**config.mk**
```make
export PLATFORM = asap7
export DESIGN_NAME = pulse_train_gen
export DESIGN_NICKNAME = d
export VERILOG_FILES = /design/src/rtl/pulse_train_gen.sv
export SDC_FILE = /design/constraint.sdc
export NUM_CORES = 1
export LEC_CHECK = 0
export CAP_MARGIN = 20
export CORE_UTILIZATION = 31
export CORNER = BC
export DETAILED_ROUTE_END_ITERATION = 16
export DONT_BUFFER_PORTS = 1
export MAX_ROUTING_LAYER = M5
export SLEW_MARGIN = 0
export SYNTH_ARGS = -nofsm -noshare
export SYNTH_HDL_FRONTEND = slang
export SYNTH_SLANG_ARGS = --single-unit
```
**constraint.sdc**
```tcl
# times in ps, capacitances in fF
create_clock -name clock -period 198 [get_ports clock]
set_input_delay 19.8 -clock clock [delete_from_list [all_inputs] [get_ports clock]]
set_output_delay 19.8 -clock clock [all_outputs]
set_load 5 [all_outputs]
```
**src/rtl/pulse_train_gen.sv**
```systemverilog
// rtl/pulse_train_gen.sv - Pulse train generator: N one-cycle pulses separated by G idle cycles
module pulse_train_gen #(
    parameter int CNT_W = 16,
    parameter int GAP_W = 8
) (
    input  logic             clock,
    input  logic             reset,
    input  logic [CNT_W-1:0] data_in,
    input  logic [GAP_W-1:0] gap_in,
    input  logic             load,
    input  logic             abort,
    output logic             pulse_out,
    output logic             busy,
    output logic             done,
    output logic [CNT_W-1:0] remaining
);

    typedef enum logic [1:0] {
        IDLE  = 2'd0,
        PULSE = 2'd1,
        GAP   = 2'd2,
        DONE  = 2'd3
    } state_t;

    state_t           state;
    state_t           state_next;
    logic [CNT_W-1:0] remaining_next;
    logic [GAP_W-1:0] gap_reg;
    logic [GAP_W-1:0] gap_reg_next;
    logic [GAP_W-1:0] gap_cnt;
    logic [GAP_W-1:0] gap_cnt_next;

    always_comb begin
        state_next     = state;
        remaining_next = remaining;
        gap_reg_next   = gap_reg;
        gap_cnt_next   = gap_cnt;
        case (state)
            IDLE: begin
                if (load && !abort) begin
                    gap_reg_next = gap_in;
                    if (data_in != '0) begin
                        remaining_next = data_in;
                        state_next     = PULSE;
                    end else begin
                        remaining_next = '0;
                        state_next     = DONE;
                    end
                end
            end
            PULSE: begin
                if (abort) begin
                    state_next     = IDLE;
                    remaining_next = '0;
                    gap_cnt_next   = '0;
                end else begin
                    // remaining counts the pulse currently on the output, so it is never 0 here
                    remaining_next = remaining - CNT_W'(1);
                    if (remaining == CNT_W'(1)) begin
                        state_next = DONE;
                    end else if (gap_reg != '0) begin
                        state_next   = GAP;
                        gap_cnt_next = gap_reg;
                    end
                end
            end
            GAP: begin
                if (abort) begin
                    state_next     = IDLE;
                    remaining_next = '0;
                    gap_cnt_next   = '0;
                end else begin
                    gap_cnt_next = gap_cnt - GAP_W'(1);
                    if (gap_cnt == GAP_W'(1)) begin
                        state_next = PULSE;
                    end
                end
            end
            DONE: begin
                state_next = IDLE;
            end
            default: begin
                state_next = IDLE;
            end
        endcase
    end

    // Outputs are registered from the next state so they line up with the state register
    always_ff @(posedge clock) begin
        if (reset) begin
            state     <= IDLE;
            remaining <= '0;
            gap_reg   <= '0;
            gap_cnt   <= '0;
            pulse_out <= 1'b0;
            busy      <= 1'b0;
            done      <= 1'b0;
        end else begin
            state     <= state_next;
            remaining <= remaining_next;
            gap_reg   <= gap_reg_next;
            gap_cnt   <= gap_cnt_next;
            pulse_out <= (state_next == PULSE);
            busy      <= (state_next == PULSE) || (state_next == GAP);
            done      <= (state_next == DONE);
        end
    end

endmodule

```
Word-level counts from Yosys, hierarchy flattened
Index checks and enable logic that the tools add are counted.
{"block": "classes", "addsub": 2, "multipliers": 0, "div": 0, "magnitude_cmp": 0, "eq_ne": 12, "n_shift": 0, "muxes": 18, "bitwise": 0, "reduce_logical": 11}
{"cell": "two-way mux 16 bit", "n": 4}
{"cell": "one-hot mux 16 bit (3 select lines)", "n": 1}
{"cell": "two-way mux 8 bit", "n": 4}
{"cell": "equality test 16 x 1 -> 1 bit, second input constant", "n": 1}
{"cell": "one-hot mux 8 bit (2 select lines)", "n": 1}
{"cell": "nonzero test 16 bit", "n": 1}
{"cell": "subtractor 16 x 1 -> 16 bit, second input constant", "n": 1}
{"cell": "two-way mux 2 bit", "n": 7}
{"cell": "equality test 2 bit, second input constant", "n": 4}
{"cell": "equality test 8 x 1 -> 1 bit, second input constant", "n": 1}
{"cell": "one-hot mux 2 bit (4 select lines)", "n": 1}
{"cell": "nonzero test 8 bit", "n": 1}
{"cell": "subtractor 8 x 1 -> 8 bit, second input constant", "n": 1}
{"cell": "inequality test 3 bit, second input constant", "n": 2}
{"cell": "AND reduction 3 bit", "n": 2}
{"cell": "equality test 2 x 1 -> 1 bit, second input constant", "n": 2}
{"cell": "inequality test 2 bit, second input constant", "n": 2}
{"cell": "nonzero test 3 bit", "n": 1}
{"cell": "logical NOT 2 bit", "n": 1}
{"cell": "AND reduction 2 bit", "n": 1}
{"cell": "nonzero test 2 bit", "n": 1}
{"cell": "logical AND 1 bit", "n": 1}
{"cell": "logical NOT 1 bit", "n": 1}
{"cell": "logical OR 1 bit", "n": 1}
{"block": "totals", "reg_bits": 37, "latchBits": 0, "ramBits": 0, "romBits": 0, "memories": 0}

Depth between registers and ports, before layout
Gate-level depths: netlist (run 1).
{"block": "depth", "ltp_word": 7, "mapped_depth": 8}

Worst setup path before layout (run 1)
OpenSTA, ideal clock, no wires.
{"block": "synth_timing", "path_type": "reg-to-reg", "from": "reg remaining[11]", "to": "reg gap_cnt[4]", "setup_ps": 10.1, "t_arrival_ps": 200.7, "required_ps": 187.9, "setup_slack_ps": -12.8, "path_stages_with_launch": 8, "path_buffers": 1, "period_less_slack_ps": 210.8, "path_cell_list": "DFFHQNx1 -> AND5x2 -> AND5x2 -> AO21x1 -> AO21x2 -> BUFx6f -> NAND2x1 -> OA211x2"}
{"block": "synth_via", "elab_chain_cells": 3}
{"item": "start: declaration", "line": "15", "source": "output logic [CNT_W-1:0] remaining"}
{"item": "start signal: assignment", "line": "100", "source": "remaining <= remaining_next;"}
{"item": "equality test 16 x 1 -> 1 bit", "line": "59", "source": "if (remaining == CNT_W'(1)) begin"}
{"item": "inequality test 3 bit (no source line)"}
{"item": "AND reduction 3 bit (no source line)"}
{"item": "end signal: assignment", "line": "102", "source": "gap_cnt <= gap_cnt_next;"}
{"item": "end: declaration", "line": "30", "source": "logic [GAP_W-1:0] gap_cnt;"}
Every way passes these cells.
A chain may end at the register's enable or synchronous reset.

Worst setup path after layout (run 1)
{"block": "layout_timing", "from": "reg remaining[2]", "to": "reg busy"}
{"block": "layout_via", "elab_chain_cells": 6, "word_cells_on_any_way": 7}
{"item": "equality test 16 x 1 -> 1 bit (*)", "line": "59"}
{"item": "two-way mux 2 bit (*)", "line": "59"}
{"item": "two-way mux 2 bit (*)", "line": "52", "source": "if (abort) begin"}
{"item": "one-hot mux 2 bit (4 select lines) (*)", "line": "38", "source": "case (state)"}
{"item": "equality test 2 x 1 -> 1 bit or equality test 2 bit (tied branches)", "line": "104", "source": "busy <= (state_next == PULSE) || (state_next == GAP);"}
{"item": "logical OR 1 bit (*)", "line": "104"}
{"item": "end signal: assignment", "line": "104"}
{"item": "end: declaration", "line": "13", "source": "output logic busy,"}
Mark *: on every way between the ends. The rest lies on a longest branch, timed or not.

==> run_results.csv, run 1 <==
group,metric,value,unit
power,pwr-share-clk,19.8,%
drt,vias_per_cell,6.67,
power,powerDensity,19200,nW/um^2
logic_synthesis,synth_cell_types,31,
timing,slew-limit-headroom,86.1,%
drt,vias,2636,
cts,path_clk_slew,26,ps
timing,final-hold-violation-count,8,
drt,drt_iter0_drc,32,
floorplan,die_area,147,um^2
setup_path,cpMaxStageDelayCell,"DFFHQNx1",
power,seq_power_share,42.4,%
setup_path,critPathMaxStageDelay,46,ps
timing,period_minus_slack,193,ps
floorplan,die_h,12.1,um
power,p_int,517,uW
setup_path,cp_cell_sequence,"AND4x1 -> AND5x2 -> BUFx3 -> AOI21x1 -> OA211x2 -> XOR2x2 -> AND2x2",
place,globalplace.congestion,0.592,
timing,final_min_period_over_clock_period,97.6,%
drt,remaining_drc_errors,0,
drt,detailroute.wirelength.m3,334,um
logic_synthesis,ys_seq_elements,37,
logic_synthesis,yosys-top-cells-count,"DFFHQNx1, INVx1, NAND2x1",
timing,setup-tns-final,0,ps
place,post-dp-hpwl,572,um
place,detailedPlace.worstSlack,-2.26,ps
logic_synthesis,synthArstFlopShare,0,%
logic_synthesis,yosys_warnings,1,
setup_path,critPathArrivalTime,224,ps
cts,root_buffer,"BUFx2",
timing,finalClockSkew,4.05,ps
outcome,outcome,"complete, but fails checks",
cells_and_area,largest_register_ff_count,16,
power,vdd_ir_drop_max,4.78,mV
power,comb_power_share,37.8,%
floorplan,placeableCoreArea,101,um^2
power,total_switching_power,249,uW
drt,firstDrtPassIters,2,
timing,tightest_slew,44.6,ps
drt,route.antenna.remaining_nets,0,
logic_synthesis,synthesis.area,31.9,um^2
logic_synthesis,netlist_top_cells_area,"DFFHQNx1, OA211x2, NAND2x1",
cts,tritoncts_clock_tree,"done",
cells_and_area,antenna_cells,0,
logic_synthesis,postSynthAreaPerCell,0.126,um^2
setup_path,critical-path-top-delay-family,"simple AND/OR/NAND/NOR gates",
logic_synthesis,synth_most_common_cell,"DFFHQNx1",
cells_and_area,fraction_of_final_layout_cells_with_drive_strength_greater_than_1,43.3,%
global_routing,grt_pass1_vias,2478,
timing,setup_violations,0,
cts,cts-htree-levels,2,
floorplan,die_w,12.1,um
cells_and_area,finalNetCount,348,
place,numPortBuffers,0,
logic_synthesis,gate_count_after_technology_mapping,253,
drt,wirelength_m2,314,um
place,placed_cells,359,
cells_and_area,final_core_util,39.6,%
cts,ctsHoldBuffers,24,
power,switching_share,32.5,%
drt,wire_per_inst,1.92,um
drt,wl,759,um
place,post_dp_cell_area,37.2,um^2
setup_path,cp.buffers_inverters,1,
drt,detailroute.wirelength.m4,73,um
floorplan,boundaryPins,47,
job,drv.max_cap_violation_count,0,
cts,insertion_delay,39,ps
global_routing,gr-total-overflow,0,
cells_and_area,final-instance-count-excl-fill,395,
logic_synthesis,postSynthNetCount,281,
power,p_leak,26.6,nW
floorplan,floorplan.initialDensity,31.6,%
setup_path,critical_path.endpoint_type,"register",
setup_path,required,229,ps
cells_and_area,postLayoutCellArea,40.0,um^2
cts,clock-sinks,37,
setup_path,crit_path_max_fanout,3,
setup_path,timing.critical_path.from_type,"register",
setup_path,reg2reg_setup_slack,5,ps
global_routing,grt_max_degree,23,
power,overall_power_consumption,766,uW
timing,grt_setup_unrepaired,"yes",
cts,total_cts_buffers,5,
timing,postLayoutSetupSlackWorst,4.67,ps
timing,maxClockFrequency,5170,MHz
global_routing,wire_length_of_the_first_global_routing_pass,1.18,mm
cts,cts_buffer_depth,2,
logic_synthesis,netlist.top_cell.by_area,"DFFHQNx1",
cells_and_area,synthToLayoutAreaGrowth,25.5,%
outcome,violations,"hold timing",
setup_path,critPathKind,"register to register",
timing,hold_ws,-26.6,ps
worst_hold_path,hold_class,"input port to register",
logic_synthesis,sequential_to_total_area_share_from_yosys_stat,33.9,%
floorplan,core.rowCount,37,
logic_synthesis,synth_flop_cell,"DFFHQNx1",
global_routing,globalRouteTotalUtil,8.07,%
timing,timing_max_transition_violations_final,0,
logic_synthesis,yosysTopAreaCellShare,33.9,%
-- timing repair --
| action | in CTS | in global routing |
|---|---|---|
| setup buffers | 0 | 3 |
| gates cloned | 0 | 1 |
| gates resized for setup | 0 | 1 |
| endpoints found under the hold margin | 20 | 8 |
| pin swaps | 1 | 2 |
| setup endpoints to repair | 4 | 7 |
-- path summary, 6_finish.rpt --
path,start,to,depth (start not counted)
min reg2reg,gap_cnt[7],gap_cnt[7],2
min,reset,gap_cnt[1],1
max reg2reg,remaining[2],busy,7
max,remaining[2],busy,7
-- placed cells by master, fill, tap and decap left out, types with 12 or more instances in the layout --
master	Yosys	final
BUFx3	0	45
DFFHQNx1	37	33
INVx1	33	31
BUFx2	12	31
NAND2x1	22	22
AO21x1	18	18
OA211x2	17	17
AND3x1	12	12
AND2x2	13	12
AO32x1	12	12
-- power groups by stage --
| stage | combinational [mW] | clock, mW | sequential [mW] |
|---|---|---|---|
| after CTS | 0.284 | 0.154 | 0.325 |
| final | 0.290 | 0.152 | 0.325 |
| after floorplan | 0.209 | 0 | 0.342 |
| after detailed placement | 0.271 | 0 | 0.336 |
| after global placement | 0.269 | 0 | 0.336 |
| after global routing | 0.301 | 0.162 | 0.326 |
-- worst register-to-register path, stage by stage (launching register included) --
cell and delay [ps]:
DFFHQNx1 46, AND4x1 26, AND5x2 31, BUFx3 14, AOI21x1 6, OA211x2 25
XOR2x2 25, AND2x2 14
-- routing by layer --
metal  up-vias  share of wire, %  GRT usage, %
M7           -                 0             -
M5           0               5.0          2.22
M1        1053                 -             -
M3         162                44          11.4
M4          33               9.6          2.02
M6           0                 0             -
M2        1388                41          14.7
-- final cells by class --
type,count,area (um^2)
Clock inverter,1,0.0729
Timing Repair Buffer,73,6.17
Clock buffer,7,0.554
Multi-Input combinational cell,169,18.6
Inverter,34,1.55
Sequential cell,37,10.8
Tap cell,74,2.16
Fill cell,523,60.9
-- cell families (layout without fill, tap and decap cells) --
logic type	after synthesis	count (layout)	synth area share [%]
AOI/OAI and AO/OA	80	80	29.0
and+or+nand+nor	79	79	24.2
buffers and inverters	47	115	7.92
DFF	37	37	33.9
xor gates and xnor gates	10	10	5.03
(Power assumes the default switching activity.)
==> run 2: changes to the inputs <==
Settings changed: SETUP_SLACK_MARGIN set to 15.0.
Clock period 198 ps to 215 ps, I/O delays scaled along.
==> run_results.csv, run 2 (synthesis results as in run 1) <==
group,metric,value,unit
power,total_switching_power,234,uW
drt,vias,2598,
power,powerDensity,20300,nW/um^2
drt,remaining_drc_errors,0,
cells_and_area,largest_register_ff_count,16,
setup_path,worstReg2RegEnd,"gap_cnt[2]",
global_routing,gr-total-overflow,0,
global_routing,wire_length_of_the_first_global_routing_pass,1.18,mm
power,pwr-share-clk,31.2,%
drt,drt_iter0_drc,77,
floorplan,die_w,12.1,um
timing,setup_violations,0,
timing,finalClockSkew,4.34,ps
timing,maxClockFrequency,5160,MHz
worst_hold_path,hold_class,"input port to register",
power,comb_power_share,31.4,%
setup_path,critPathMaxStageDelay,42,ps
cts,cts_buffer_depth,2,
cts,path_clk_slew,29,ps
setup_path,critical_path.endpoint_type,"register",
drt,vias_per_cell,6.77,
cells_and_area,mostFrequentLayoutCells,"BUFx3, DFFHQNx1, INVx1",
power,vdd_ir_drop_max,5.59,mV
cts,root_buffer,"BUFx2",
power,p_int,571,uW
timing,tightest_slew,55.4,ps
timing,slew-limit-headroom,82.7,%
floorplan,placeableCoreArea,101,um^2
place,numPortBuffers,0,
setup_path,cp.buffers_inverters,1,
setup_path,required,243,ps
setup_path,worstReg2RegStart,"remaining[8]",
outcome,outcome,"completed",
setup_path,critical-path-top-delay-family,"simple AND/OR/NAND/NOR gates",
setup_path,worst_r2r_path_depth,7,
place,globalplace.congestion,0.603,
global_routing,globalRouteTotalUtil,8.05,%
floorplan,die_area,147,um^2
timing,period_minus_slack,194,ps
power,seq_power_share,37.4,%
cells_and_area,finalNetCount,337,
floorplan,boundaryPins,47,
timing,final_min_period_over_clock_period,90.2,%
place,post-dp-hpwl,557,um
timing,hold_ws,1.60,ps
timing,grt_setup_unrepaired,"no",
drt,firstDrtPassIters,4,
timing,final-hold-violation-count,0,
cells_and_area,area.sequential,10.8,um^2
cts,cts-htree-levels,2,
power,p_leak,26.2,nW
worst_hold_path,hold_start,"reset",
place,detailedPlace.worstSlack,12.1,ps
worst_hold_path,worstHoldPathCells,2,
job,drv.max_cap_violation_count,0,
floorplan,die_h,12.1,um
cells_and_area,multiInputGateArea,18.6,um^2
global_routing,grt_max_degree,23,
setup_path,cp_cell_sequence,"AND5x2 -> AND5x2 -> AO21x1 -> AO21x2 -> BUFx3 -> OR3x1 -> AOI21x1",
cells_and_area,layout.cells.most_common,"BUFx3",
setup_path,crit_path_max_fanout,6,
floorplan,floorplan.initialDensity,31.6,%
global_routing,grt_pass1_vias,2394,
cells_and_area,synthToLayoutAreaGrowth,24.5,%
setup_path,critPathArrivalTime,222,ps
cells_and_area,antenna_cells,0,
timing,setup-tns-final,0,ps
drt,route.antenna.remaining_nets,0,
setup_path,timing.critical_path.from_type,"register",
worst_hold_path,whs_endpoint,"remaining[3]",
timing,timing_max_transition_violations_final,0,
cts,total_cts_buffers,5,
setup_path,crit_top_cell,"AND5x2",
cts,tritoncts_clock_tree,"done",
setup_path,reg2reg_setup_slack,21,ps
timing,postLayoutSetupSlackWorst,21.1,ps
setup_path,critPathKind,"register to register",
power,switching_share,29.0,%
cells_and_area,fraction_of_final_layout_cells_with_drive_strength_greater_than_1,41.3,%
cells_and_area,fillerInstances,486,
drt,wire_per_inst,1.96,um
cts,insertion_delay,40,ps
drt,wl,754,um
setup_path,cpMaxStageDelayCell,"DFFHQNx1",
cts,clock-sinks,37,
floorplan,core.rowCount,37,
run 2: cell count changes in the layout (fill, tap and decap cells not counted), sizes merged:
cell	change
INV	-1
BUF	-10
run 2: how the worst max path moves through the flow:
| stage | start | end | slack [ps] | depth (start not counted) |
|---|---|---|---|---|
| floorplan | state[0] | busy | 12 | 7 |
| global placement | remaining[3] | gap_cnt[1] | 13 | 7 |
| detailed placement | remaining[3] | gap_cnt[6] | 12 | 6 |
| CTS | state[1] | busy | 16 | 6 |
| global route | remaining[3] | busy | 16 | 6 |
| finish | remaining[8] | gap_cnt[2] | 21 | 7 |
run 2: what timing repair did:
action | 4_1_cts | 5_1_grt
endpoints found under the setup margin | 5 | 2
cloned | 0 | 0
hold buffers | 23 | 0
resized for setup | 0 | 0
setup buffers | 3 | 5
hold endpoints to repair | 20 | 0
pin swaps | 1 | 1
run 2: layout make-up:
cell class	instances	share of cell area [%]
well taps	74	5.44
flip-flops and latches	37	27.4
repair buffers	62	13.1
inverters	34	3.90
multi-input cells	169	47.0
clock buffers	8	3.20
run 2: through the flow:
step                std cells  instance area (um^2)  utilization (%)  power (mW)
CTS                       379                  39.2             38.9       0.804
finish                    384                  39.7             39.3       0.805
global placement          345                  36.0             35.6       0.543
floorplan                 253                  32.1                -       0.507
global route              384                  39.7             39.3       0.825
detailed placement        345                  36.0             35.6       0.544
run 2: power groups by stage:
| stage | clock network, mW | logic, mW | registers [mW] |
|---|---|---|---|
| after floorplan | 0 | 0.192 | 0.315 |
| after global placement | 0 | 0.232 | 0.311 |
| after detailed placement | 0 | 0.232 | 0.311 |
| after CTS | 0.254 | 0.249 | 0.301 |
| after global routing | 0.260 | 0.263 | 0.302 |
| final | 0.251 | 0.253 | 0.301 |
run 2: per-layer routing:
metal / up-vias / wire length [um] / global-route usage (%)
M6: 0 / 0 / -
M3: 178 / 317 / 10.9
M4: 36 / 75 / 2.07
M7: - / 0 / -
M2: 1353 / 317 / 15.1
M5: 0 / 43 / 2.28
M1: 1031 / - / -
==> run 3: changes to the inputs <==
--- a/config.mk
+++ b/config.mk
@@ -8,2 +8,3 @@
 export CAP_MARGIN = 20
+export CORE_MARGIN = 1.5
 export CORE_UTILIZATION = 31
@@ -14,2 +15,3 @@
 export SETUP_SLACK_MARGIN = 15.0
+export SKIP_LAST_GASP = 1
 export SLEW_MARGIN = 0
==> constraint.sdc (replaced) <==
# times in ps, capacitances in fF
create_clock -name clock -period 215 [get_ports clock]
set_input_delay 43 -clock clock [delete_from_list [all_inputs] [get_ports clock]]
set_output_delay 43 -clock clock [all_outputs]
set_load 5 [all_outputs]
==> run_results.csv, run 3 (synthesis results as in run 1) <==
group,metric,value,unit
outcome,outcome,"completed",
power,pwr-share-clk,20.8,%
drt,drt_iter0_drc,46,
setup_path,timing.critical_path.from_type,"register",
setup_path,critical_path.endpoint_type,"register",
power,p_int,460,uW
power,comb_power_share,35.6,%
drt,vias_per_cell,7.05,
cells_and_area,synthToLayoutAreaGrowth,17.7,%
cts,total_cts_buffers,5,
cells_and_area,layout.cells.most_common,"BUFx3",
cts,insertion_delay,40,ps
place,post_dp_cell_area,36.0,um^2
drt,wl,788,um
worst_hold_path,hold_start,"reset",
setup_path,startpoint,"remaining[12]",
timing,final-hold-violation-count,0,
timing,slew-limit-headroom,84.1,%
cells_and_area,largest_register_ff_count,16,
cts,cts-htree-levels,2,
power,powerDensity,18400,nW/um^2
timing,timing_max_transition_violations_final,0,
drt,wire_per_inst,2.17,um
cts,cts_buffer_depth,2,
setup_path,worstReg2RegEnd,"busy",
cells_and_area,fillerInstances,504,
cells_and_area,antenna_cells,0,
cts,clock-sinks,37,
global_routing,grt_max_degree,23,
cells_and_area,mostFrequentLayoutCells,"BUFx3, DFFHQNx1, INVx1",
power,total_switching_power,230,uW
global_routing,gr-total-overflow,0,
worst_hold_path,hold_class,"input port to register",
setup_path,worstReg2RegStart,"remaining[12]",
timing,setup_violations,0,
drt,detailroute.wirelength.m4,82,um
global_routing,wire_length_of_the_first_global_routing_pass,1.18,mm
floorplan,floorplan.initialDensity,31.6,%
power,vdd_ir_drop_max,3.28,mV
job,drv.max_cap_violation_count,0,
floorplan,die_area,173,um^2
floorplan,die_h,13.1,um
place,globalplace.congestion,0.591,
setup_path,critPathArrivalTime,230,ps
power,seq_power_share,43.6,%
global_routing,grt_pass1_vias,2236,
global_routing,globalRouteTotalUtil,6.89,%
timing,finalClockSkew,3.79,ps
floorplan,die_w,13.1,um
drt,route.antenna.remaining_nets,0,
cts,root_buffer,"BUFx2",
timing,period_minus_slack,198,ps
drt,detailroute.wirelength.m3,323,um
timing,setup-tns-final,0,ps
cts,path_clk_slew,26,ps
timing,tightest_slew,51.0,ps
cells_and_area,finalNetCount,316,
setup_path,critPathKind,"register to register",
setup_path,required,247,ps
drt,vias,2558,
setup_path,reg2reg_setup_slack,17,ps
floorplan,placeableCoreArea,101,um^2
cts,tritoncts_clock_tree,"done",
place,numPortBuffers,0,
setup_path,worst_r2r_path_depth,6,
cells_and_area,fraction_of_final_layout_cells_with_drive_strength_greater_than_1,37.0,%
drt,firstDrtPassIters,4,
setup_path,critPathCapture,"busy",
power,p_leak,24.5,nW
place,post-dp-hpwl,593,um
floorplan,boundaryPins,47,
timing,final_min_period_over_clock_period,92.1,%
timing,maxClockFrequency,5050,MHz
cells_and_area,postLayoutCellArea,37.5,um^2
drt,wirelength_m2,328,um
power,switching_share,33.3,%
drt,remaining_drc_errors,0,
timing,grt_setup_unrepaired,"yes",
floorplan,core.rowCount,37,
setup_path,crit_path_max_fanout,3,
[run 3: cell count changes in the layout (fill, tap and decap cells not counted)]
cell,change
BUFx3,-1
BUFx4f,+1
BUFx2,-20
AO21x2,+1
INVx3,+1
BUFx12,-2
BUFx24,-1
[run 3: routing by layer]
layer | share of wire, % | track usage (%) | vias up
M7 | 0 | - | -
M6 | 0 | - | 0
M5 | 6.7 | 2.66 | 0
M4 | 10 | 2.41 | 37
M3 | 41 | 8.75 | 163
M2 | 42 | 12.4 | 1367
M1 | - | - | 991
[run 3: worst max-delay path: stages (launching register included)]
cell and delay, ps:
DFFHQNx1 45, AND5x2 34, AND5x2 26, AO21x2 19
AOI221x1 21, XOR2x2 30, AND2x2 14
[run 3: worst min path at each step]
stage / to / slack [ps] / depth (start not counted)
after floorplan: gap_cnt[7] / 48 / 2
after global placement: gap_cnt[1] / 40 / 1
after detailed placement: remaining[2] / 40 / 1
after CTS: gap_cnt[1] / 7 / 2
after global routing: gap_cnt[1] / 6 / 2
final: remaining[11] / 7 / 2
[run 3: area by class of cell]
cell class | instances | area (um^2) | share of cell area (%)
Multi-Input combinational cell | 170 | 18.7 | 50.0
Timing Repair Buffer | 40 | 3.59 | 9.56
Inverter | 34 | 1.55 | 4.12
Sequential cell | 37 | 10.8 | 28.9
Clock buffer | 7 | 0.554 | 1.48
Tap cell | 74 | 2.16 | 5.75
Clock inverter | 1 | 0.0729 | 0.194
[run 3: through the flow]
stage / power [mW] / worst slack, ps / cells / hold slack [ps] / util (%)
2_1_floorplan: 0.507 / 12.8 / 253 / 48.1 / -
3_3_place_gp: 0.543 / 10.3 / 345 / 40.0 / 35.6
3_5_place_dp: 0.544 / 7.46 / 345 / 40.0 / 35.6
4_1_cts: 0.684 / 16.3 / 359 / 7.36 / 36.8
5_1_grt: 0.708 / 13.4 / 363 / 5.89 / 37.2
6_report: 0.690 / 17.1 / 363 / 7.03 / 37.2
[run 3: what timing repair did]
action | in CTS | in global routing
endpoints found under the setup margin | 5 | 9
pin swaps | 1 | 6
hold buffers | 2 | 0
gates cloned | 0 | 1
resized for setup | 0 | 1
endpoints found under the hold margin | 7 | 0
setup buffers | 4 | 3
[run 3: power by group through the flow]
stage                     logic, mW  registers, mW  clock network (mW)
after detailed placement      0.233          0.311                   0
final                         0.245          0.301               0.143
after floorplan               0.193          0.315                   0
after CTS                     0.240          0.301               0.143
after global routing          0.254          0.302               0.151
after global placement        0.231          0.311                   0
